<file path="config.mk">
export PLATFORM = ihp-sg13g2
export DESIGN_NAME = ddr3_dqs_lane_delay_trainer_flat
export DESIGN_NICKNAME = d
export VERILOG_FILES = /design/src/rtl/ddr3_phy_train_pkg.sv /design/src/rtl/ddr3_dqs_lane_delay_trainer_if.sv /design/src/rtl/ddr3_eye_flag_accum.sv /design/src/rtl/ddr3_dqs_lane_delay_trainer.sv /design/src/flat_wrapper.sv
export SDC_FILE = /design/constraint.sdc
export NUM_CORES = 1
export LEC_CHECK = 0
export ABC_AREA = 1
export BUFFER_PORTS_ARGS = -buffer_cell sg13g2_buf_2
export CAP_MARGIN = 0
export CORE_ASPECT_RATIO = 1.5
export CORE_MARGIN = 20
export CORE_UTILIZATION = 30
export CTS_CLUSTER_DIAMETER = 80
export DETAILED_ROUTE_END_ITERATION = 12
export SLEW_MARGIN = 0
export SYNTH_ARGS = -nofsm -noshare
export SYNTH_HDL_FRONTEND = slang
export SYNTH_HIERARCHICAL = 1
export SYNTH_SLANG_ARGS = --single-unit
</file>
<file path="constraint.sdc">
create_clock -name fab_clk -period 5 [get_ports fab_clk]
set_input_delay 1 -clock fab_clk [delete_from_list [all_inputs] [get_ports fab_clk]]
set_output_delay 1 -clock fab_clk [all_outputs]
set_load 0.01 [all_outputs]
</file>
<file path="src/rtl/ddr3_phy_train_pkg.sv">
// rtl/ddr3_phy_train_pkg.sv - shared types and constants for PHY lane delay training
package ddr3_phy_train_pkg;

  localparam int TAP_W             = 8;
  localparam int SETTLE_CYCLES_DEF = 8;
  localparam int SAMPLE_CYCLES_DEF = 32;

  localparam logic DIR_INC = 1'b1;
  localparam logic DIR_DEC = 1'b0;

  typedef enum logic [3:0] {
    ST_IDLE,
    ST_LOAD,
    ST_SETTLE,
    ST_CLEAR,
    ST_SAMPLE,
    ST_EVAL,
    ST_STEP,
    ST_CENTER_SETTLE,
    ST_CENTER_STEP,
    ST_DONE,
    ST_FAIL
  } train_state_t;

endpackage

</file>
<file path="src/rtl/ddr3_dqs_lane_delay_trainer_if.sv">
// rtl/ddr3_dqs_lane_delay_trainer_if.sv - IOD delay-line, eye-monitor and sequencer signals of one DQS lane
interface ddr3_dqs_lane_delay_trainer_if;
  import ddr3_phy_train_pkg::*;

  logic             start;
  logic             eye_monitor_early;
  logic             eye_monitor_late;
  logic             delay_line_out_of_range;
  logic             delay_line_load;
  logic             delay_line_move;
  logic             delay_line_direction;
  logic             eye_monitor_clear_flags;
  logic             busy;
  logic             done;
  logic             fail;
  logic [TAP_W-1:0] tap_left;
  logic [TAP_W-1:0] tap_right;
  logic [TAP_W-1:0] tap_center;

  modport master (
    input  start, eye_monitor_early, eye_monitor_late, delay_line_out_of_range,
    output delay_line_load, delay_line_move, delay_line_direction, eye_monitor_clear_flags,
    output busy, done, fail, tap_left, tap_right, tap_center
  );

  modport slave (
    output start, eye_monitor_early, eye_monitor_late, delay_line_out_of_range,
    input  delay_line_load, delay_line_move, delay_line_direction, eye_monitor_clear_flags,
    input  busy, done, fail, tap_left, tap_right, tap_center
  );

endinterface

</file>
<file path="src/rtl/ddr3_eye_flag_accum.sv">
// rtl/ddr3_eye_flag_accum.sv - OR-accumulates eye-monitor flags over a fixed window after start
module ddr3_eye_flag_accum #(
  parameter int SAMPLE_CYCLES = 32
) (
  input  logic clk,
  input  logic rst,
  input  logic start,
  input  logic flag,
  output logic done,
  output logic bad
);

  localparam int CW = (SAMPLE_CYCLES > 1) ? $clog2(SAMPLE_CYCLES) : 1;

  logic [CW-1:0] cnt;
  logic          active;

  // done is high in the last window cycle; bad then includes that cycle's flag
  assign done = active && (cnt == CW'(SAMPLE_CYCLES - 1));

  always_ff @(posedge clk or posedge rst) begin
    if (rst) begin
      cnt    <= '0;
      active <= 1'b0;
      bad    <= 1'b0;
    end else if (start) begin
      cnt    <= '0;
      active <= 1'b1;
      bad    <= 1'b0;
    end else if (active) begin
      bad <= bad | flag;
      if (done) begin
        active <= 1'b0;
        cnt    <= '0;
      end else begin
        cnt <= cnt + 1'b1;
      end
    end
  end

endmodule

</file>
<file path="src/rtl/ddr3_dqs_lane_delay_trainer.sv">
// rtl/ddr3_dqs_lane_delay_trainer.sv - sweeps the lane read-DQS delay, finds the eye edges and parks at the centre
module ddr3_dqs_lane_delay_trainer
  import ddr3_phy_train_pkg::*;
#(
  parameter int SETTLE_CYCLES = SETTLE_CYCLES_DEF,
  parameter int SAMPLE_CYCLES = SAMPLE_CYCLES_DEF,
  parameter int MAX_TAP       = 255
) (
  input  logic fab_clk,
  input  logic arst,
  ddr3_dqs_lane_delay_trainer_if.master lane
);

  localparam int SCW = $clog2(SETTLE_CYCLES);

  train_state_t     state, state_nxt;
  logic [TAP_W-1:0] tap, tap_left_q, tap_right_q, tap_center_q;
  logic [TAP_W-1:0] left_sel, right_sel, center_calc;
  logic [TAP_W:0]   edge_sum;
  logic [SCW-1:0]   settle_cnt;
  logic             settle_last, found_left, oor_seen, go_center;
  logic             acc_start, acc_done, acc_bad;
  logic             load_q, move_q, dir_q, clear_q, busy_q, done_q, fail_q;

  assign settle_last = (settle_cnt == SCW'(SETTLE_CYCLES - 1));
  assign acc_start   = (state == ST_CLEAR);

  ddr3_eye_flag_accum #(
    .SAMPLE_CYCLES(SAMPLE_CYCLES)
  ) u_accum (
    .clk  (fab_clk),
    .rst  (arst),
    .start(acc_start),
    .flag (lane.eye_monitor_early | lane.eye_monitor_late),
    .done (acc_done),
    .bad  (acc_bad)
  );

  // Edge candidates as they would be latched by this EVAL; 9-bit sum keeps the floor exact
  always_comb begin
    left_sel    = found_left ? tap_left_q : tap;
    right_sel   = acc_bad ? tap - 1'b1 : tap;
    edge_sum    = {1'b0, left_sel} + {1'b0, right_sel};
    center_calc = edge_sum[TAP_W:1];
  end

  always_comb begin
    state_nxt = state;
    go_center = 1'b0;
    case (state)
      ST_IDLE, ST_DONE, ST_FAIL: if (lane.start) state_nxt = ST_LOAD;
      ST_LOAD, ST_STEP:          state_nxt = ST_SETTLE;
      ST_SETTLE:                 if (settle_last) state_nxt = ST_CLEAR;
      ST_CLEAR:                  state_nxt = ST_SAMPLE;
      ST_SAMPLE:                 if (acc_done) state_nxt = ST_EVAL;
      ST_EVAL: begin
        if (found_left && acc_bad) begin
          go_center = 1'b1;
        end else if ((tap == TAP_W'(MAX_TAP)) || oor_seen) begin
          if (found_left || !acc_bad) go_center = 1'b1;
          else                        state_nxt = ST_FAIL;
        end else begin
          state_nxt = ST_STEP;
        end
        if (go_center) state_nxt = (tap > center_calc) ? ST_CENTER_STEP : ST_DONE;
      end
      ST_CENTER_STEP:   state_nxt = ST_CENTER_SETTLE;
      ST_CENTER_SETTLE: if (settle_last) state_nxt = (tap > tap_center_q) ? ST_CENTER_STEP : ST_DONE;
      default:          state_nxt = ST_IDLE;
    endcase
  end

  always_ff @(posedge fab_clk or posedge arst) begin
    if (arst) begin
      state        <= ST_IDLE;
      tap          <= '0;
      tap_left_q   <= '0;
      tap_right_q  <= '0;
      tap_center_q <= '0;
      settle_cnt   <= '0;
      found_left   <= 1'b0;
      oor_seen     <= 1'b0;
      load_q       <= 1'b0;
      move_q       <= 1'b0;
      dir_q        <= 1'b0;
      clear_q      <= 1'b0;
      busy_q       <= 1'b0;
      done_q       <= 1'b0;
      fail_q       <= 1'b0;
    end else begin
      state <= state_nxt;

      if ((state == ST_SETTLE || state == ST_CENTER_SETTLE) && !settle_last)
        settle_cnt <= settle_cnt + 1'b1;
      else
        settle_cnt <= '0;

      case (state)
        ST_LOAD:        tap <= '0;
        ST_STEP:        tap <= tap + 1'b1;
        ST_CENTER_STEP: tap <= tap - 1'b1;
        default:        ;
      endcase

      // Cleared while the load/move is issued so only the new tap's range flag counts
      if (state == ST_LOAD || state == ST_STEP)
        oor_seen <= 1'b0;
      else if (lane.delay_line_out_of_range)
        oor_seen <= 1'b1;

      if (state_nxt == ST_LOAD) begin
        found_left   <= 1'b0;
        tap_left_q   <= '0;
        tap_right_q  <= '0;
        tap_center_q <= '0;
      end else if (state == ST_EVAL) begin
        if (!found_left && !acc_bad) begin
          found_left <= 1'b1;
          tap_left_q <= tap;
        end
        if (go_center) begin
          tap_right_q  <= right_sel;
          tap_center_q <= center_calc;
        end
      end

      load_q  <= (state_nxt == ST_LOAD);
      move_q  <= (state_nxt == ST_STEP) || (state_nxt == ST_CENTER_STEP);
      clear_q <= (state_nxt == ST_CLEAR);
      if (state_nxt == ST_STEP)             dir_q <= DIR_INC;
      else if (state_nxt == ST_CENTER_STEP) dir_q <= DIR_DEC;
      busy_q  <= !(state_nxt == ST_IDLE || state_nxt == ST_DONE || state_nxt == ST_FAIL);
      done_q  <= (state_nxt == ST_DONE);
      fail_q  <= (state_nxt == ST_FAIL);
    end
  end

  assign lane.delay_line_load         = load_q;
  assign lane.delay_line_move         = move_q;
  assign lane.delay_line_direction    = dir_q;
  assign lane.eye_monitor_clear_flags = clear_q;
  assign lane.busy                    = busy_q;
  assign lane.done                    = done_q;
  assign lane.fail                    = fail_q;
  assign lane.tap_left                = tap_left_q;
  assign lane.tap_right               = tap_right_q;
  assign lane.tap_center              = tap_center_q;

endmodule

</file>
<file path="src/flat_wrapper.sv">
// flat-port wrapper written by rule: the top's interface ports become plain ports
module ddr3_dqs_lane_delay_trainer_flat import ddr3_phy_train_pkg::*;
#(
  parameter int SETTLE_CYCLES = SETTLE_CYCLES_DEF,
  parameter int SAMPLE_CYCLES = SAMPLE_CYCLES_DEF,
  parameter int MAX_TAP       = 255
)
  (fab_clk, arst, lane_start, lane_eye_monitor_early, lane_eye_monitor_late, lane_delay_line_out_of_range, lane_delay_line_load, lane_delay_line_move, lane_delay_line_direction, lane_eye_monitor_clear_flags, lane_busy, lane_done, lane_fail, lane_tap_left, lane_tap_right, lane_tap_center);
  ddr3_dqs_lane_delay_trainer_if lane_i ();
  input  logic fab_clk;
  input  logic arst;
  input wire logic [$bits(lane_i.start)-1:0] lane_start;
  input wire logic [$bits(lane_i.eye_monitor_early)-1:0] lane_eye_monitor_early;
  input wire logic [$bits(lane_i.eye_monitor_late)-1:0] lane_eye_monitor_late;
  input wire logic [$bits(lane_i.delay_line_out_of_range)-1:0] lane_delay_line_out_of_range;
  output wire logic [$bits(lane_i.delay_line_load)-1:0] lane_delay_line_load;
  output wire logic [$bits(lane_i.delay_line_move)-1:0] lane_delay_line_move;
  output wire logic [$bits(lane_i.delay_line_direction)-1:0] lane_delay_line_direction;
  output wire logic [$bits(lane_i.eye_monitor_clear_flags)-1:0] lane_eye_monitor_clear_flags;
  output wire logic [$bits(lane_i.busy)-1:0] lane_busy;
  output wire logic [$bits(lane_i.done)-1:0] lane_done;
  output wire logic [$bits(lane_i.fail)-1:0] lane_fail;
  output wire logic [$bits(lane_i.tap_left)-1:0] lane_tap_left;
  output wire logic [$bits(lane_i.tap_right)-1:0] lane_tap_right;
  output wire logic [$bits(lane_i.tap_center)-1:0] lane_tap_center;
  assign lane_i.start = lane_start;
  assign lane_i.eye_monitor_early = lane_eye_monitor_early;
  assign lane_i.eye_monitor_late = lane_eye_monitor_late;
  assign lane_i.delay_line_out_of_range = lane_delay_line_out_of_range;
  assign lane_delay_line_load = lane_i.delay_line_load;
  assign lane_delay_line_move = lane_i.delay_line_move;
  assign lane_delay_line_direction = lane_i.delay_line_direction;
  assign lane_eye_monitor_clear_flags = lane_i.eye_monitor_clear_flags;
  assign lane_busy = lane_i.busy;
  assign lane_done = lane_i.done;
  assign lane_fail = lane_i.fail;
  assign lane_tap_left = lane_i.tap_left;
  assign lane_tap_right = lane_i.tap_right;
  assign lane_tap_center = lane_i.tap_center;
  ddr3_dqs_lane_delay_trainer #(.SETTLE_CYCLES(SETTLE_CYCLES), .SAMPLE_CYCLES(SAMPLE_CYCLES), .MAX_TAP(MAX_TAP)) u_core (.fab_clk(fab_clk), .arst(arst), .lane(lane_i));
endmodule
</file>
==> impl_results.md, run 1 <==
* DR vias/cell at 6.065
* Clock latency on the worst-skew pair at between 0.15 and 0.2 ns
* Crit path capture type: flip-flop
* CTS clk-pin slew, worst paths at 0.03 ns
* Max-cap violations at 0
* Clk Tree Root Cell: buf_8
* Min-delay src: u_core/settle_cnt[0]
* Initial DRC Count at approximately 180
* Leak at slightly below 900 nW
* HP Class: reg2reg
* Synthesis Warnings at 5
* # diodes at 0
* CP max FO at 8
* Fin. Hold Viols at 0
* Crit-path cells: buf_1 > inv_1 > nor3_1 > nand2_1 > nor2_1 > inv_1 > nor2_1 > inv_1 > nor2_1 > nand2_1 > a21o_1 > a21oi_1 > nand2_2 > nor2_2 > nand2_2 > nand2_2 > nand2_2 > nor2_2 > buf_1 > buf_1 > nor2_2
* Height of the die at roughly 220 microns
* Vias in the first global route at 3233
* Initial antenna violation count at 0
* Max Freq at about 340 MHz
* Setup Buffers After CTS at 0
* Fin Hold WS at 0.2681 ns
* Crit path required time at around 5.1 ns
* CP Depth at 21
* GR Overflow Total at 0
* Post-DP HPWL at roughly 10000 microns
* First-pass GRT wire length at ~20000 microns
* Setup TNS at 0 ns
* Post-CTS Resized at 0
* Final period utilization at 0.5930
* Final clock skew at approximately 0.0028 ns
* TAP cells at 0
* H-tree levels at 3
* Post-layout min period at approximately 3.0 ns
* Slew HR at 0.8463
* # hold bufs at CTS at 0
* Share of post-route cells with drive strength above 1 at 0.1747
* GR Util All Layers at 0.04953
* I/O Pins at 37
* Syn Area/Cell at between 10 and 15 sq um
* Mapped Cells at about 480
* Cell with the most instances on the worst path: nand2_2
* Final setup violation count at 0
* Top delay family on crit path: simple AND/OR/NAND/NOR gates
* Area Overhead vs Synth at 7.846%
* Worst flop-to-flop path startpoint: u_core/tap[0]
* Synthesis-stage register bit count at 55
* WL final at approximately 13000 microns
* Chip Width at approximately 160 microns
* Critical Path Source: u_core/tap[0]
* Finished Cell Area at roughly 0.0069 sq mm
* Maximum vdd drop at 0.005428 V
* Largest stage delay on the critical path at 0.31 ns
* Register-to-Register Path Depth at 21
* Post-Place Cells at between 500 and 600
* Cell area after placement at around 0.0067 sq mm
* Clk buf depth at 2
* CTS sink cnt at 55
* GP Congestion at between 0.5 and 0.6
* Post-Syn Area at 0.006428 sq mm
* Run status: complete, no violations
* Die area at approximately 0.035 sq mm
* Number of port buffers at 36
* RSZ-0062 raised after global routing: no
* Initial Util at 0.3106
* Max-slew violations at 0
* Largest net degree at the start of global routing at 9
* DRC errors left at 0
* First drt pass iteration count at 4
* Arr. time, crit path at a little over 3 ns
* Core box area at approximately 0.021 sq mm
* Critical-path top delay cell: a21oi_1
* Row Count at 46
* CTS tree: done
* Register area share after synthesis at 0.4192
* WL per Instance at roughly 23 microns
* Slew @ Worst Pin at 0.3855 ns
* Antenna viol nets, final at 0
* Final net count at 545
* Final Total Pwr at between 1.5 and 2 mW
* Syn_nets at ~480
* CP Class: reg2reg
* Vias at around 3300
* Post-synth cell types at 31
* Max-fanout violation count at 0
* Fin cells at roughly 540
* Critical Path Start Type: flip-flop
* CTS Buf Count at 9
* P per Cell Area at about 290 mW/mm^2
* Hold depth at 1
* Critical path buffer and inverter count at 6
## layer usage
metal	track usage	vias up	part of all wire	wire length (microns)
Metal4	0.0002607	0	0.042	531
Metal2	0.1305	1467	0.53	6610
Metal5	0	-	0	0
Metal1	-	1715	-	-
Metal3	0.07410	81	0.43	5401
## cells in the mapped netlist, drive strengths merged
cell	count	share of area
nor2	76	0.099
nand4	1	0.0017
nand3	34	0.048
or2	1	0.0014
a21oi	38	0.055
a22oi	10	0.017
o21ai	35	0.049
inv	59	0.051
a21o	1	0.0020
and2	1	0.0014
dfrbpq	55	0.42
xnor2	12	0.027
nor3	12	0.017
dlygate4sd2	1	0.0023
buf	10	0.032
xor2	1	0.0023
or3	1	0.0020
nand3b	4	0.0079
nor4	3	0.0051
nand2b	16	0.024
nor2b	14	0.021
nand2	93	0.11
## final timing paths
check / endpoint / slack (ns)
min: u_core/settle_cnt[0] / 0.27
max reg2reg: u_core/lane.tap_left[0] / 2.04
max in group asynchronous: u_core/lane.tap_center[1] / 3.03
max: u_core/lane.tap_left[0] / 2.04
min reg2reg: u_core/settle_cnt[0] / 0.27
min in group asynchronous: u_core/u_accum/cnt[1] / 1.18
## layout make-up
type | instances | area, sq um
flip-flops and latches | 55 | 2694
fillers | 1417 | 13770
clock buffers | 9 | 212.3
clock inverters | 1 | 5.443
repair buffers | 61 | 508.0
inverters | 59 | 328.4
multi-input cells | 353 | 3184
## placed cells by master, fill, tap and decap left out
cell type  synthesis  routed
nand2b_1          14      14
nand2_1           78      78
nor3_1            12      12
buf_1              2      25
or2_1              1       1
dfrbpq_1          55      55
o21ai_1           35      35
xnor2_1           12      12
nand2b_2           2       2
nor2b_1           12      12
a21o_1             1       1
nand3_1           34      34
inv_1             55      56
nor2_2            24      24
and2_1             1       1
a21oi_1           36      36
nor2_1            52      52
nand4_1            1       1
nand3b_1           4       4
nor2b_2            2       2
a21oi_2            2       2
nand2_2           15      15
a22oi_1           10      10
inv_2              4       4
buf_8              5       9
or3_1              1       1
nor4_1             3       3
xor2_1             1       1
buf_2              0      36
## sequential cells by signal, indices dropped and copies added, names as in the netlist, 3 cells and up
| signal | flops |
|---|---|
| u_core/lane.tap_right | 8 |
| u_core/settle_cnt | 3 |
| u_core/lane.tap_center | 8 |
| u_core/u_accum/cnt | 5 |
| u_core/lane.tap_left | 8 |
| u_core/tap | 8 |
| u_core/state | 4 |
## cells by family after synthesis
group / after synthesis / synth area share
compound gates: 84 / 0.1236
xor+xnor: 13 / 0.02936
flops: 55 / 0.4192
buf+inv: 70 / 0.08553
simple gates: 256 / 0.3424
## power breakdown
part / switching [mW] / internal (mW)
logic: 0.541 / 0.351
clock network: 0.104 / 0.133
registers: 0.0727 / 0.789
total: 0.718 / 1.27
## worst reg2reg max path: cells and delay by family (launching register included)
family / cells / stage delay, ns
AND/OR/NAND/NOR: 13 / 1.27
buffers and inverters: 6 / 0.92
AO/OA/AOI/OAI: 2 / 0.45
flip-flops: 1 / 0.20
## per-stage QoR
step / setup WS [ns] / util
2_1_floorplan: 2.925 / -
3_3_place_gp: 2.183 / 0.3244
3_5_place_dp: 2.053 / 0.3244
4_1_cts: 2.048 / 0.3349
5_1_grt: 1.667 / 0.3349
6_report: 2.035 / 0.3349
Note: power is estimated with default switching activity, not from simulation.
==> inputs of run 2 (changes only) <==
- clock period: 5 -> 2.6 ns (I/O delays scaled with it)
==> impl_results.md, run 2 (same netlist as run 1, synthesis figures left out) <==
* Run status: complete, no violations
* Comb pwr share at 0.461
* GP Congestion at 0.5063
* Fin Hold WS at around 0.28 ns
* Most frequent cells in the layout: nand2_1 (78), inv_1 (55), dfrbpq_1 (55)
* Worst setup path end: u_core/lane.tap_left[5]
* Setup TNS at 0 ns
* # fillers at ~1400
* Leak at between 800 and 900 nW
* Power share of the sequential group at 0.423
* Height of the die at 219.3 microns
* H-tree levels at 3
* CTS tree: done
* Vias in the first global route at 3274
* Critical-path top delay cell: dfrbpq_1
* Arr. time, crit path at between 2 and 2.5 ns
* HP Class: reg2reg
* Largest net degree at the start of global routing at 9
* Antenna viol nets, final at 0
* Max Freq at around 420 MHz
* Clock latency on the worst-skew pair at ~0.18 ns
* WL final at about 13000 microns
* Post-layout min period at between 2 and 2.5 ns
* Worst flop-to-flop path startpoint: u_core/tap[1]
* Clk buf depth at 2
* Cell area after placement at ~0.0068 sq mm
* Share of post-route cells with drive strength above 1 at 0.1923
* Max-slew violations at 0
* Fin cells at around 550
* Final setup violation count at 0
* Post-route core utilization at 0.3418
* Crit-path cells: nor2_2 > nand3_1 > nand2b_1 > nand2b_2 > xnor2_1 > nand2_1 > o21ai_1 > xnor2_1 > buf_1 > nand2b_1 > nand3_1 > a21oi_1 > nand3_1 > nand2_2 > nand2_2 > nand2_2 > nor2_2 > buf_8 > buf_1 > nor2_2
* Row Count at between 40 and 50
* Final Total Pwr at 3.937 mW
* Register-to-Register Path Depth at 20
* Sw power at roughly 1.4 mW
* Post-Place Cells at approximately 530
* Critical Path Source: u_core/tap[1]
* Critical Path Start Type: flip-flop
* WL per Instance at between 20 and 25 microns
* CTS Buf Count at 9
* Post-DP HPWL at between 10000 and 15000 microns
* Largest stage delay on the critical path at 0.24 ns
* Core box area at between 0.02 and 0.025 sq mm
* CP Class: reg2reg
* CP max FO at 6
* Finished Cell Area at approximately 0.0071 sq mm
* GR Overflow Total at 0
* I/O Pins at 37
* Maximum vdd drop at 0.009399 V
* Crit path capture type: flip-flop
* DR vias/cell at 6.106
* Final period utilization at 0.9109
* Initial Util at 0.3106
* Crit path required time at between 2 and 3 ns
* CTS sink cnt at 55
* Area Overhead vs Synth at 10.05%
* P per Cell Area at between 500 and 600 mW/mm^2
* FF-to-FF setup slack at ~0.23 ns
* FF-to-FF End: u_core/lane.tap_left[5]
* Switching Share at 0.3578
* CTS clk-pin slew, worst paths at ~0.030 ns
* Internal at approximately 2.5 mW
* Fin. Hold Viols at 0
* First-pass GRT wire length at 20290 microns
* Vias at 3334
* Final clock skew at approximately 0.0034 ns
* Slew HR at 0.8226
* Final net count at around 550
* DRC errors left at 0
* Number of port buffers at 36
* First drt pass iteration count at 5
* Die area at 0.03498 sq mm
* # diodes at 0
* Hold depth at 1
* GR Util All Layers at 0.05071
* Chip Width at between 150 and 200 microns
* Pre-CTS WS at approximately 0.045 ns
* Slew @ Worst Pin at about 0.44 ns
* Max-cap violations at 0
* Initial DRC Count at approximately 250
* Min-delay src: u_core/settle_cnt[0]
* Initial antenna violation count at 0
* RSZ-0062 raised after global routing: no
* TAP cells at 0
* Share of total power in the clock network at 0.117
* Most common cell after layout, fill and taps aside: nand2_1
* Clk Tree Root Cell: buf_8
* Max-fanout violation count at 0
* Post-route setup slack at approximately 0.23 ns
[run 2: changes by cell type in the layout (fill, tap and decap cells not counted)]
cell | previous run | this run
buf_1 | 25 | 24
buf_2 | 36 | 41
buf_8 | 9 | 13
inv_1 | 56 | 55
inv_2 | 4 | 5
nor3_1 | 12 | 11
nor3_2 | 0 | 1
[run 2: layout make-up]
type | instances | area (sq um) | share of cell area
clock buffer | 9 | 212.3 | 0.03001
clock inverter | 1 | 5.443 | 0.0007694
inverter | 59 | 330.2 | 0.04668
multi-input combinational | 353 | 3192 | 0.4511
sequential | 55 | 2694 | 0.3809
timing repair buffer | 69 | 640.5 | 0.09054
[run 2: routing by layer]
metal	global-route usage	wire length, microns	share of wire
Metal2	0.1380	6868	0.54
Metal3	0.07272	5247	0.41
Metal4	0	621	0.049
Metal5	0	35	0.0027
[run 2: worst min path at each step]
| stage | slack [ns] | end |
|---|---|---|
| floorplan | 0.25 | u_core/settle_cnt[0] |
| global placement | 0.26 | u_core/settle_cnt[0] |
| detailed placement | 0.28 | u_core/settle_cnt[0] |
| CTS | 0.29 | u_core/settle_cnt[0] |
| global route | 0.30 | u_core/settle_cnt[2] |
| finish | 0.28 | u_core/settle_cnt[0] |
[run 2: worst max-delay path, delay by kind of cell (launching register included)]
kind	cells	cell delay, ns
flops	1	0.24
compound gates	2	0.20
simple gates	13	1.23
xor+xnor	2	0.26
buf+inv	3	0.31
[run 2: repair_timing]
item,4_1_cts,5_1_grt
hold buffers,0,0
gates resized for setup,0,6
setup buffers,0,2
endpoints found under the hold margin,0,0
setup endpoints to repair,0,25
[run 2: power by group through the flow]
stage / Sequential [mW] / Combinational, mW / Clock, mW
finish: 1.66 / 1.81 / 0.459
global route: 1.69 / 2.04 / 0.502
CTS: 1.67 / 1.79 / 0.468
detailed placement: 1.68 / 1.78 / 0
global placement: 1.67 / 1.75 / 0
floorplan: 1.66 / 1.37 / 0
